## config.mk

```make
export PLATFORM = ihp-sg13g2
export DESIGN_NAME = seq_mult_unit_flat
export DESIGN_NICKNAME = d
export VERILOG_FILES = /design/src/rtl/seq_mult_unit_if.sv /design/src/rtl/seq_mult_unit.sv /design/src/flat_wrapper.sv
export SDC_FILE = /design/constraint.sdc
export NUM_CORES = 1
export LEC_CHECK = 0
export BUFFER_PORTS_ARGS = -buffer_cell sg13g2_buf_2
export CAP_MARGIN = 20
export CORE_ASPECT_RATIO = 1.25
export CORE_MARGIN = 20
export CORE_UTILIZATION = 35
export CTS_BUF_LIST = sg13g2_buf_4 sg13g2_buf_8
export CTS_CLUSTER_SIZE = 7
export DETAILED_ROUTE_END_ITERATION = 8
export HOLD_SLACK_MARGIN = 0.12
export PLACE_DENSITY_LB_ADDON = 0.15
export REMOVE_ABC_BUFFERS = 1
export SYNTH_ARGS = -nofsm -noshare
export SYNTH_HDL_FRONTEND = slang
export SYNTH_SLANG_ARGS = --single-unit
```

## constraint.sdc

```tcl
create_clock -name clk -period 4 [get_ports clk]
set_input_delay 0.2 -clock clk [delete_from_list [all_inputs] [get_ports clk]]
set_output_delay 0.2 -clock clk [all_outputs]
set_load 0.005 [all_outputs]
```

## src/rtl/seq_mult_unit_if.sv

```systemverilog
// Request/response bundle for the iterative multiplier.
// The master drives operands and start; the slave returns busy/done/product.
interface seq_mult_unit_if #(
   parameter int W = 8
);
   logic           start;
   logic [W-1:0]   a;
   logic [W-1:0]   b;
   logic           busy;
   logic           done;
   logic [2*W-1:0] product;

   modport master (
      output start, a, b,
      input  busy, done, product
   );

   modport slave (
      input  start, a, b,
      output busy, done, product
   );
endinterface

```

## src/rtl/seq_mult_unit.sv

```systemverilog
// Iterative unsigned shift-add multiplier, one multiplier bit per clock.
// Define SEQ_MULT_EARLY_EXIT_EN to finish once no multiplier bits remain.
module seq_mult_unit #(
   parameter int W = 8
) (
   input  logic            clk,
   input  logic            rst_n,
   seq_mult_unit_if.slave  bus
);
   localparam int CW = $clog2(W) + 1;
   localparam int PW = 2 * W;

   typedef enum logic {
      IDLE,
      RUN
   } state_t;

   state_t          state, state_n;
   logic [PW-1:0]   acc, acc_n;
   logic [PW-1:0]   mcand, mcand_n;
   logic [W-1:0]    mplier, mplier_n;
   logic [CW-1:0]   cnt, cnt_n;
   logic            busy_q, busy_n;
   logic            done_q, done_n;
   logic [PW-1:0]   product_q, product_n;
   logic [PW-1:0]   sum;
   logic            last;

   always_ff @(posedge clk or negedge rst_n) begin
      if (!rst_n) begin
         state     <= IDLE;
         acc       <= '0;
         mcand     <= '0;
         mplier    <= '0;
         cnt       <= '0;
         busy_q    <= 1'b0;
         done_q    <= 1'b0;
         product_q <= '0;
      end else begin
         state     <= state_n;
         acc       <= acc_n;
         mcand     <= mcand_n;
         mplier    <= mplier_n;
         cnt       <= cnt_n;
         busy_q    <= busy_n;
         done_q    <= done_n;
         product_q <= product_n;
      end
   end

   // Product must include the add performed on the completing edge.
   always_comb begin
      sum = mplier[0] ? (acc + mcand) : acc;
`ifdef SEQ_MULT_EARLY_EXIT_EN
      last = (cnt == CW'(1)) || ((mplier >> 1) == '0);
`else
      last = (cnt == CW'(1));
`endif
   end

   always_comb begin
      state_n   = state;
      acc_n     = acc;
      mcand_n   = mcand;
      mplier_n  = mplier;
      cnt_n     = cnt;
      busy_n    = busy_q;
      done_n    = 1'b0;
      product_n = product_q;
      unique case (state)
         IDLE: begin
            if (bus.start) begin
               acc_n    = '0;
               mcand_n  = {{W{1'b0}}, bus.a};
               mplier_n = bus.b;
               cnt_n    = CW'(W);
               busy_n   = 1'b1;
               state_n  = RUN;
            end
         end
         RUN: begin
            acc_n    = sum;
            mcand_n  = mcand << 1;
            mplier_n = mplier >> 1;
            cnt_n    = cnt - CW'(1);
            if (last) begin
               product_n = sum;
               done_n    = 1'b1;
               busy_n    = 1'b0;
               state_n   = IDLE;
            end
         end
         default: begin
            state_n = IDLE;
         end
      endcase
   end

   assign bus.busy    = busy_q;
   assign bus.done    = done_q;
   assign bus.product = product_q;
endmodule

```

## src/flat_wrapper.sv

```systemverilog
// flat-port wrapper written by rule: the top's interface ports become plain ports
module seq_mult_unit_flat 
#(
   parameter int W = 8
)
  (clk, rst_n, bus_start, bus_a, bus_b, bus_busy, bus_done, bus_product);
  seq_mult_unit_if #(.W(W)) bus_i ();
  input  logic clk;
  input  logic rst_n;
  input wire logic [$bits(bus_i.start)-1:0] bus_start;
  input wire logic [$bits(bus_i.a)-1:0] bus_a;
  input wire logic [$bits(bus_i.b)-1:0] bus_b;
  output wire logic [$bits(bus_i.busy)-1:0] bus_busy;
  output wire logic [$bits(bus_i.done)-1:0] bus_done;
  output wire logic [$bits(bus_i.product)-1:0] bus_product;
  assign bus_i.start = bus_start;
  assign bus_i.a = bus_a;
  assign bus_i.b = bus_b;
  assign bus_busy = bus_i.busy;
  assign bus_done = bus_i.done;
  assign bus_product = bus_i.product;
  seq_mult_unit #(.W(W)) u_core (.clk(clk), .rst_n(rst_n), .bus(bus_i));
endmodule
```

==> results of run 1 <==
[path summary, 6_finish.rpt]
kind                                                       to  slack (ns)                          startpoint  cells past startpoint
max                        u_core.bus.product[15]$_DFFE_PN0P_        2.04         u_core.mcand[1]$_DFFE_PN0P_                     11
min                               u_core.mcand[0]$_DFFE_PN0P_        0.15                            bus_a[0]                      3
max reg2reg                u_core.bus.product[15]$_DFFE_PN0P_        2.04         u_core.mcand[1]$_DFFE_PN0P_                     11
min reg2reg                u_core.bus.product[13]$_DFFE_PN0P_        0.28  u_core.bus.product[13]$_DFFE_PN0P_                      2
max in group asynchronous  u_core.bus.product[12]$_DFFE_PN0P_        2.97                               rst_n                      4
min in group asynchronous        u_core.mplier[1]$_DFFE_PN0P_        0.22                               rst_n                      1
[routing by layer]
metal | vias up | track usage
Metal3 | 28 | 0.0819
Metal2 | 1334 | 0.131
Metal5 | - | 0
Metal1 | 1648 | -
Metal4 | 0 | 0
[cell usage in the layout (no fill, tap or decap)]
| master | Yosys | routed |
|---|---|---|
| buf_2 | 10 | 36 |
| nor2_2 | 1 | 1 |
| nand3b_1 | 3 | 3 |
| nor2_1 | 17 | 17 |
| and3_1 | 2 | 2 |
| or3_1 | 1 | 1 |
| mux2_1 | 1 | 1 |
| nor3_1 | 14 | 14 |
| nand4_1 | 9 | 9 |
| dfrbpq_1 | 63 | 63 |
| a21oi_2 | 2 | 2 |
| nand2b_2 | 1 | 1 |
| buf_1 | 23 | 37 |
| or2_1 | 6 | 6 |
| o21ai_1 | 56 | 56 |
| a22oi_1 | 5 | 5 |
| a221oi_1 | 5 | 5 |
| inv_1 | 15 | 16 |
| and3_2 | 1 | 1 |
| buf_8 | 2 | 17 |
| nand3_1 | 11 | 11 |
| nand2_1 | 74 | 74 |
| xnor2_1 | 12 | 12 |
| and2_1 | 6 | 6 |
| nor2b_1 | 14 | 14 |
| nand2b_1 | 5 | 5 |
| xor2_1 | 18 | 18 |
| nor4_2 | 2 | 2 |
| a21o_1 | 26 | 26 |
| and2_2 | 1 | 1 |
| a21oi_1 | 32 | 32 |
[sequential cells by signal (all words and copies together) (netlist names)]
register and flops:
u_core.mcand 16, u_core.cnt 4, u_core.bus.busy 1, u_core.bus.done 1, u_core.state 1, u_core.bus.product 16, u_core.mplier 8, u_core.acc 16
[stage by stage]
stage | cells | instance area, um^2 | setup WS [ns] | total power [W]
final | 494 | 7340 | 2.04 | 0.00245
after global routing | 494 | 7340 | 1.85 | 0.00260
after CTS | 494 | 7340 | 2.04 | 0.00248
after detailed placement | 476 | 6940 | 2.03 | 0.00198
after global placement | 476 | 6940 | 2.08 | 0.00197
after floorplan | 403 | 6340 | 2.20 | 0.00174
[layout make-up]
class / instances / share of cell area
clock inverters: 1 / 0.000741
clock buffers: 17 / 0.0546
repair buffers: 73 / 0.0810
flip-flops and latches: 63 / 0.420
multi-input cells: 325 / 0.432
inverters: 15 / 0.0111
[critical path, cell delays in order, from the launching register on]
cell	delay, ns
dfrbpq_1	0.24
and3_2	0.17
a21oi_2	0.04
o21ai_1	0.26
a221oi_1	0.17
a22oi_1	0.19
nor2_2	0.11
a21oi_1	0.12
a221oi_1	0.13
nor4_2	0.17
xor2_1	0.16
o21ai_1	0.07
[cells by family (layout without fill, tap and decap cells)]
kind of cell / after synthesis / after routing / share of synthesized area
buf+inv: 59 / 106 / 0.0846
xor+xnor: 30 / 30 / 0.0637
flops: 63 / 63 / 0.451
compound gates: 126 / 126 / 0.188
simple gates: 168 / 168 / 0.210
mux: 1 / 1 / 0.00265
[power by group]
part / total (W) / internal (W) / switching, W
clock network: 0.000489 / 0.000309 / 0.000179
registers: 0.00135 / 0.00119 / 0.000158
logic: 0.000611 / 0.000288 / 0.000322
total: 0.00245 / 0.00179 / 0.000659
==> results.sh, run 1 <==
export IMPL_cap_violations=0
export IMPL_ant_nets=0
export IMPL_cts_max_level=4
export IMPL_synth_ff_type="dfrbpq_1"
export IMPL_drive_gt1_frac=0.123
export IMPL_tritoncts="built"
export IMPL_grt_antenna_before_repair=0
export IMPL_critPathLaunchType="register"
export IMPL_multi_input_comb_area_um2=3170
export IMPL_worstSkewPairLatency_ns=0.23
export IMPL_synth_seq_area_share=0.451
export IMPL_cts_hold_fix_buffers=0
export IMPL_ys_ff_latch=63
export IMPL_cts_resized=0
export IMPL_grt_pass1_vias=3070
export IMPL_run_status="finished, violations left"
export IMPL_portBuffers=36
export IMPL_fin_crit_ns=1.96
export IMPL_max_clock_path_buffers=2
export IMPL_cts_setup_buffers=0
export IMPL_slew_headroom=0.884
export IMPL_syn2layout_area_growth_pct=7.38
export IMPL_final_setup_tns_ns=0
export IMPL_max_freq_ghz=0.511
export IMPL_row_count=40
export IMPL_fin_nets=514
export IMPL_final_core_util=0.389
export IMPL_top_layer="Metal4"
export IMPL_via_count=3010
export IMPL_dieHeight_um=196
export IMPL_grt_max_degree=17
export IMPL_core_region_area_um2=18900
export IMPL_whs_ns=0.145
export IMPL_num_antenna_cells=0
export IMPL_crit_fanout=7
export IMPL_io_pin_count=37
export IMPL_clkSlewWorstSetupHoldPaths_ns=0.03
export IMPL_clock_sinks=63
export IMPL_finalCritPeriodShare=0.489
export IMPL_worstMarginPinSlew_ns=0.291
export IMPL_wl_metal2_um=6590
export IMPL_routed_wl_um=11800
export IMPL_finalHoldViolCount=0
export IMPL_worstSetupEndpointType="register"
export IMPL_via_per_inst=6.09
export IMPL_drv_fanout=1
export IMPL_route_metal4_wl_um=88
export IMPL_overflow=0
export IMPL_nWellTaps=0
export IMPL_seqCellArea_um2=3090
export IMPL_drcViolationCount=0
export IMPL_required_ns=4.10
export IMPL_p_per_area_nw_per_um2=333
export IMPL_wl_metal3_um=5080
export IMPL_gp_congestion=0.499
export IMPL_synth_avg_cell_area_um2=15.3
export IMPL_yosys_warnings=1
export IMPL_initial_core_util=0.362
export IMPL_final_setup_skew_ns=0.00550
export IMPL_setup_violations=0
export IMPL_dr_pass1_iters=4
export IMPL_die_area_um2=32400
export IMPL_synth_cells=447
export IMPL_rsz0062_at_grt="false"
export IMPL_ir_drop_mv=4.30
export IMPL_synthesis_area_um2=6840
export IMPL_min_path_type="in2reg"
export IMPL_violations="fanout limit"
export IMPL_cts_buffers=17
export IMPL_yosysMostFrequentCell="nand2_1"
export IMPL_dp_hpwl_um=9020
export IMPL_synth_largest_area_cell="dfrbpq_1"
export IMPL_clockRootBuffer="buf_8"
export IMPL_ys_top_cells_by_count="nand2_1 (74), dfrbpq_1 (63), o21ai_1 (56)"
export IMPL_die_w_um=165
export IMPL_synth_area_top_cells="dfrbpq_1 (45%), nand2_1 (7.9%), o21ai_1 (7.4%)"
export IMPL_drt_wirelength_per_cell_um=23.8
export IMPL_synth_distinct_cells=33
export IMPL_first_iter_violations=92
export IMPL_total_leakage_power_nw=746
export IMPL_crit_type="reg2reg"
export IMPL_slew_viol_final=0
export IMPL_fillers=1238
export IMPL_grt_pass1_wl_um=19200
export IMPL_worstPathArrival_ns=2.06
export IMPL_synth_top_cell_area_share=0.451
export IMPL_track_usage=0.0522
Note: power is estimated with default switching activity, not from simulation.
==> run 2: changes to the inputs <==
==> constraint.sdc (replaced) <==
create_clock -name clk -period 1.7 [get_ports clk]
set_input_delay 0.085 -clock clk [delete_from_list [all_inputs] [get_ports clk]]
set_output_delay 0.085 -clock clk [all_outputs]
set_load 0.005 [all_outputs]
==> run 2 against run 1 <==
Effect of this change: the run ends with fanout limit, setup timing unresolved; worst setup slack lost 2.1 ns; cell area increased by 10%; register-to-register slack worse by 2.1 ns; global-route usage grew 0.29 points; sequential power grew 130%; count of clock-buffer cells in the layout unchanged; sequential cell count did not move; total power rose by 150%; via count grew 10%; critical path depth is 1 higher; wire length is 8.2% higher.
==> results.sh, run 2 (synthesis results as in run 1) <==
export IMPL_run_status="finished, violations left"
export IMPL_violations="fanout limit, setup timing"
export IMPL_rsz0062_at_grt="true"
export IMPL_slew_headroom=0.886
export IMPL_fin_crit_ns=1.76
export IMPL_required_ns=1.80
export IMPL_track_usage=0.0551
export IMPL_max_freq_ghz=0.568
export IMPL_critPathLaunchType="register"
export IMPL_total_leakage_power_nw=711
export IMPL_slew_viol_final=0
export IMPL_syn2layout_area_growth_pct=18.5
export IMPL_grt_antenna_before_repair=0
export IMPL_num_antenna_cells=0
export IMPL_clockRootBuffer="buf_8"
export IMPL_cts_buffers=17
export IMPL_crit_type="reg2reg"
export IMPL_grt_max_degree=17
export IMPL_final_setup_skew_ns=0.00693
export IMPL_min_path_type="in2reg"
export IMPL_routed_wl_um=12700
export IMPL_worstSkewPairLatency_ns=0.23
export IMPL_grt_pass1_vias=3240
export IMPL_ant_nets=0
export IMPL_finalCritPeriodShare=1.04
export IMPL_core_region_area_um2=18900
export IMPL_initial_core_util=0.362
export IMPL_final_cell_mix="buf_1 (75), nand2_1 (66), dfrbpq_1 (59)"
export IMPL_cts_max_level=4
export IMPL_crit_fanout=4
export IMPL_seqPwrFrac=0.514
export IMPL_portBuffers=36
export IMPL_grt_pass1_wl_um=20200
export IMPL_cp_cell_sequence="xor2_1 > nand3_1 > nor2_1 > nand4_1 > nand3_1 > nor2_2 > buf_2 > o21ai_1 > xor2_1 > nand2_2 > xnor2_1 > o21ai_1"
export IMPL_nWellTaps=0
export IMPL_setup_ws_ns=-0.0619
export IMPL_p_int_w=0.00438
export IMPL_cp_startpoint="u_core.acc[6]$_DFFE_PN0P_"
export IMPL_r2r_setup_slack_ns=-0.06
export IMPL_worstSetupEndpointType="register"
export IMPL_die_area_um2=32400
export IMPL_dr_pass1_iters=4
export IMPL_dp_hpwl_um=9710
export IMPL_cpPeakStageDelay_ns=0.21
export IMPL_drt_wirelength_per_cell_um=22.6
export IMPL_die_w_um=165
export IMPL_setup_violations=7
export IMPL_combPwrFrac=0.297
export IMPL_final_common_cell="buf_1"
export IMPL_min_path_cells=4
export IMPL_fin_nets=583
export IMPL_drv_fanout=1
export IMPL_row_count=40
export IMPL_max_clock_path_buffers=2
export IMPL_tritoncts="built"
export IMPL_finalHoldViolCount=0
export IMPL_cpMaxStageDelayCell="dfrbpq_1"
export IMPL_overflow=0
export IMPL_r2r_start="u_core.acc[6]$_DFFE_PN0P_"
export IMPL_r2r_cells=12
export IMPL_hold_path_end="u_core.acc[15]$_DFFE_PN0P_"
export IMPL_p_clk_frac=0.189
export IMPL_worstMarginPinSlew_ns=0.287
export IMPL_power_switching_w=0.00164
export IMPL_dieHeight_um=196
export IMPL_p_per_area_nw_per_um2=743
export IMPL_via_per_inst=5.88
export IMPL_via_count=3311
export IMPL_final_setup_tns_ns=-0.272
export IMPL_worstPathArrival_ns=1.87
export IMPL_drcViolationCount=0
export IMPL_ir_drop_mv=9.46
export IMPL_reg2reg_to="u_core.bus.product[11]$_DFFE_PN0P_"
export IMPL_min_delay_start="bus_start"
export IMPL_clkSlewWorstSetupHoldPaths_ns=0.03
export IMPL_p_sw_frac=0.272
export IMPL_first_iter_violations=177
export IMPL_drive_gt1_frac=0.163
export IMPL_final_core_util=0.429
export IMPL_cap_violations=0
export IMPL_dp_slack_ns=-0.124
export IMPL_gp_congestion=0.498
export IMPL_io_pin_count=37
export IMPL_clock_sinks=63
[run 2: changes by cell type in the layout (fill, tap and decap cells not counted), moves of 4 or more]
cell and delta:
a21oi_1 -4, nand2_1 -8, buf_1 +38, nand2_2 +8, dfrbpq_2 +4, dlygate4sd3_1 +18
a21oi_2 +4, buf_2 +11, dfrbpq_1 -4
[run 2: final cells by class]
cell class,instances,area (um^2)
clock buffers,17,401
inverters,15,81.6
flip-flops and latches,63,3090
clock inverters,1,5.44
repair buffers,142,1290
fillers,1197,10800
multi-input cells,325,3230
[run 2: routing by layer]
metal | vias to the layer above | share of wire | wire length [um] | GRT usage
Metal1 | 1794 | - | - | -
Metal2 | 1451 | 0.56 | 7130 | 0.142
Metal3 | 66 | 0.41 | 5170 | 0.0837
Metal4 | 0 | 0.033 | 425 | 0.000273
Metal5 | - | 0 | 0 | 0
[run 2: worst max-delay path by stage]
| stage | end | cells after the start | slack, ns |
|---|---|---|---|
| floorplan | u_core.bus.busy$_DFFE_PN0P_ | 5 | -0.1 |
| global placement | u_core.acc[15]$_DFFE_PN0P_ | 11 | -0.06 |
| detailed placement | u_core.acc[15]$_DFFE_PN0P_ | 12 | -0.12 |
| CTS | u_core.bus.product[11]$_DFFE_PN0P_ | 13 | -0.04 |
| global route | u_core.bus.product[11]$_DFFE_PN0P_ | 12 | -0.26 |
| finish | u_core.bus.product[11]$_DFFE_PN0P_ | 12 | -0.06 |
[run 2: metrics by stage]
stage | power [W] | cell area [um^2] | std cells | hold WS, ns
CTS | 0.00606 | 8030 | 560 | 0.210
global placement | 0.00480 | 7290 | 521 | 0.263
detailed placement | 0.00485 | 7290 | 521 | 0.263
finish | 0.00602 | 8100 | 563 | 0.226
global route | 0.00640 | 8100 | 563 | 0.238
floorplan | 0.00410 | 6340 | 403 | 0.166
[run 2: power by group through the flow]
stage / Combinational (W) / Sequential, W / Clock, W
2_1_floorplan: 0.000919 / 0.00318 / 0
3_3_place_gp: 0.00171 / 0.00310 / 0
3_5_place_dp: 0.00174 / 0.00311 / 0
4_1_cts: 0.00178 / 0.00310 / 0.00118
5_1_grt: 0.00202 / 0.00315 / 0.00123
6_report: 0.00178 / 0.00309 / 0.00114
[run 2: worst max-delay path, delay by kind of cell, from the launching register on]
family	cells	cell delay, ns
AOI/OAI and AO/OA	2	0.19
xor gates and xnor gates	3	0.39
and+or+nand+nor	6	0.75
buffers and inverters	1	0.09
DFF	1	0.21
[run 2: timing repair]
| action | 4_1_cts | 5_1_grt |
|---|---|---|
| setup endpoints to repair | 11 | 20 |
| resized for setup | 8 | 14 |
| hold buffers | 18 | 0 |
| endpoints found under the hold margin | 19 | 0 |
| setup buffers | 3 | 4 |
| pin swaps | 12 | 15 |
==> run 3: changes to the inputs <==
--- a/config.mk
+++ b/config.mk
@@ -15,6 +15,7 @@
 export DETAILED_ROUTE_END_ITERATION = 8
 export HOLD_SLACK_MARGIN = 0.12
 export PLACE_DENSITY_LB_ADDON = 0.15
+export RECOVER_POWER = 25
 export REMOVE_ABC_BUFFERS = 1
 export SYNTH_ARGS = -nofsm -noshare
 export SYNTH_HDL_FRONTEND = slang
==> run 3 against run 2 <==
Effect of this change: the flow still finishes with violations (fanout limit, setup timing); die area unchanged; cell count is the same; wire length hardly changed; worst hold slack barely moved; count of clock-buffer cells in the layout unchanged; sequential share of layout area grew 0.16 points; fmax barely moved; global-route usage unchanged; register-to-register slack barely moved; via count is 0.88% higher; utilization shrank 0.18 points; worst setup slack lost 0.0016 ns; critical path type unchanged.
==> results.sh, run 3 (synthesis results as in run 1) <==
export IMPL_run_status="finished, violations left"
export IMPL_violations="fanout limit, setup timing"
export IMPL_cap_violations=0
export IMPL_slew_headroom=0.886
export IMPL_gp_congestion=0.498
export IMPL_dp_cells=521
export IMPL_crit_type="reg2reg"
export IMPL_tritoncts="built"
export IMPL_core_region_area_um2=18900
export IMPL_critPathLaunchType="register"
export IMPL_cts_buffers=17
export IMPL_track_usage=0.0551
export IMPL_worstPathArrival_ns=1.87
export IMPL_worstSetupEndpointType="register"
export IMPL_clkSlewWorstSetupHoldPaths_ns=0.03
export IMPL_num_antenna_cells=0
export IMPL_grt_pass1_wl_um=20200
export IMPL_r2r_setup_slack_ns=-0.06
export IMPL_fin_crit_ns=1.76
export IMPL_finalNonFillerCells=563
export IMPL_hold_path_end="u_core.acc[15]$_DFFE_PN0P_"
export IMPL_final_cell_mix="buf_1 (94), nand2_1 (66), dfrbpq_1 (59)"
export IMPL_nWellTaps=0
export IMPL_clockRootBuffer="buf_8"
export IMPL_routed_wl_um=12700
export IMPL_via_count=3340
export IMPL_min_path_type="in2reg"
export IMPL_place_area_um2=7290
export IMPL_slew_viol_final=0
export IMPL_die_area_um2=32400
export IMPL_dp_hpwl_um=9710
export IMPL_r2r_start="u_core.acc[6]$_DFFE_PN0P_"
export IMPL_min_path_cells=4
export IMPL_grt_antenna_before_repair=0
export IMPL_final_common_cell="buf_1"
export IMPL_setup_violations=7
export IMPL_ant_nets=0
export IMPL_worstSkewPairLatency_ns=0.23
export IMPL_portBuffers=36
export IMPL_syn2layout_area_growth_pct=18.0
export IMPL_dr_pass1_iters=4
export IMPL_dp_slack_ns=-0.124
export IMPL_crit_fanout=4
export IMPL_grt_max_degree=17
export IMPL_drcViolationCount=0
export IMPL_final_setup_skew_ns=0.00690
export IMPL_total_leakage_power_nw=710
export IMPL_overflow=0
export IMPL_p_per_area_nw_per_um2=742
export IMPL_cts_max_level=4
export IMPL_initial_core_util=0.362
export IMPL_drv_fanout=1
export IMPL_clock_sinks=63
export IMPL_drt_wirelength_per_cell_um=22.6
export IMPL_max_freq_ghz=0.567
export IMPL_postLayoutCellArea_um2=8070
export IMPL_rsz0062_at_grt="true"
export IMPL_fin_nets=583
export IMPL_io_pin_count=37
export IMPL_max_clock_path_buffers=2
export IMPL_die_w_um=165
export IMPL_ir_drop_mv=9.70
export IMPL_worstMarginPinSlew_ns=0.287
export IMPL_r2r_cells=12
export IMPL_first_iter_violations=170
export IMPL_reg2reg_to="u_core.bus.product[11]$_DFFE_PN0P_"
export IMPL_min_delay_start="bus_start"
export IMPL_grt_pass1_vias=3240
export IMPL_required_ns=1.80
export IMPL_drive_gt1_frac=0.130
export IMPL_via_per_inst=5.93
export IMPL_finalHoldViolCount=0
export IMPL_row_count=40
export IMPL_dieHeight_um=196
export IMPL_finalCritPeriodShare=1.04
export IMPL_setup_ws_ns=-0.0635
-- run 3: how the worst max path moves through the flow --
stage / from / to / cells past startpoint
2_1_floorplan: u_core.state$_DFF_PN0_ / u_core.bus.busy$_DFFE_PN0P_ / 5
3_3_place_gp: u_core.mcand[1]$_DFFE_PN0P_ / u_core.acc[15]$_DFFE_PN0P_ / 11
3_5_place_dp: u_core.acc[0]$_DFFE_PN0P_ / u_core.acc[15]$_DFFE_PN0P_ / 12
4_1_cts: u_core.acc[0]$_DFFE_PN0P_ / u_core.bus.product[11]$_DFFE_PN0P_ / 13
5_1_grt: u_core.acc[6]$_DFFE_PN0P_ / u_core.bus.product[11]$_DFFE_PN0P_ / 12
6_report: u_core.acc[6]$_DFFE_PN0P_ / u_core.bus.product[11]$_DFFE_PN0P_ / 12
-- run 3: worst max-delay path, cell delays in order (launching register included) --
cell,delay [ns]
dfrbpq_1,0.21
xor2_1,0.12
nand3_1,0.16
nor2_1,0.15
nand4_1,0.15
nand3_1,0.12
nor2_2,0.08
buf_2,0.09
o21ai_1,0.11
xor2_1,0.16
nand2_2,0.09
xnor2_1,0.11
o21ai_1,0.08
-- run 3: through the flow --
stage          hold WS (ns)   util  TNS (ns)  total power (W)
2_1_floorplan         0.166      -     -1.67          0.00410
3_3_place_gp          0.263  0.386    -0.210          0.00480
3_5_place_dp          0.263  0.386    -0.684          0.00485
4_1_cts               0.210  0.426    -0.181          0.00606
5_1_grt               0.238  0.428     -2.23          0.00637
6_report              0.226  0.428    -0.281          0.00599
-- run 3: final cells by class --
type,instances,area [um^2]
fill,1201,10800
multi-input combinational,325,3230
sequential,63,3090
timing repair buffer,142,1260
clock buffer,17,401
inverter,15,81.6
clock inverter,1,5.44
-- run 3: layer usage --
layer   up-vias  global-route usage  wire (um)
Metal1     1792                   -          -
Metal2     1483               0.142       7140
Metal3       65              0.0837       5190
Metal4        0            0.000273        405
Metal5        -                   0          0
-- run 3: timing repair --
| item | in CTS | in global routing |
|---|---|---|
| pin swaps | 12 | 15 |
| endpoints found under the hold margin | 19 | 0 |
| resized for setup | 8 | 14 |
| hold buffers | 18 | 0 |
| endpoints found under the setup margin | 11 | 20 |
| setup buffers | 3 | 4 |
-- run 3: power by group --
group	total, W	internal, W	switching, W
Clock	0.00114	0.000726	0.000413
Combinational	0.00176	0.000811	0.000945
Sequential	0.00309	0.00281	0.000281
Total	0.00599	0.00435	0.00164
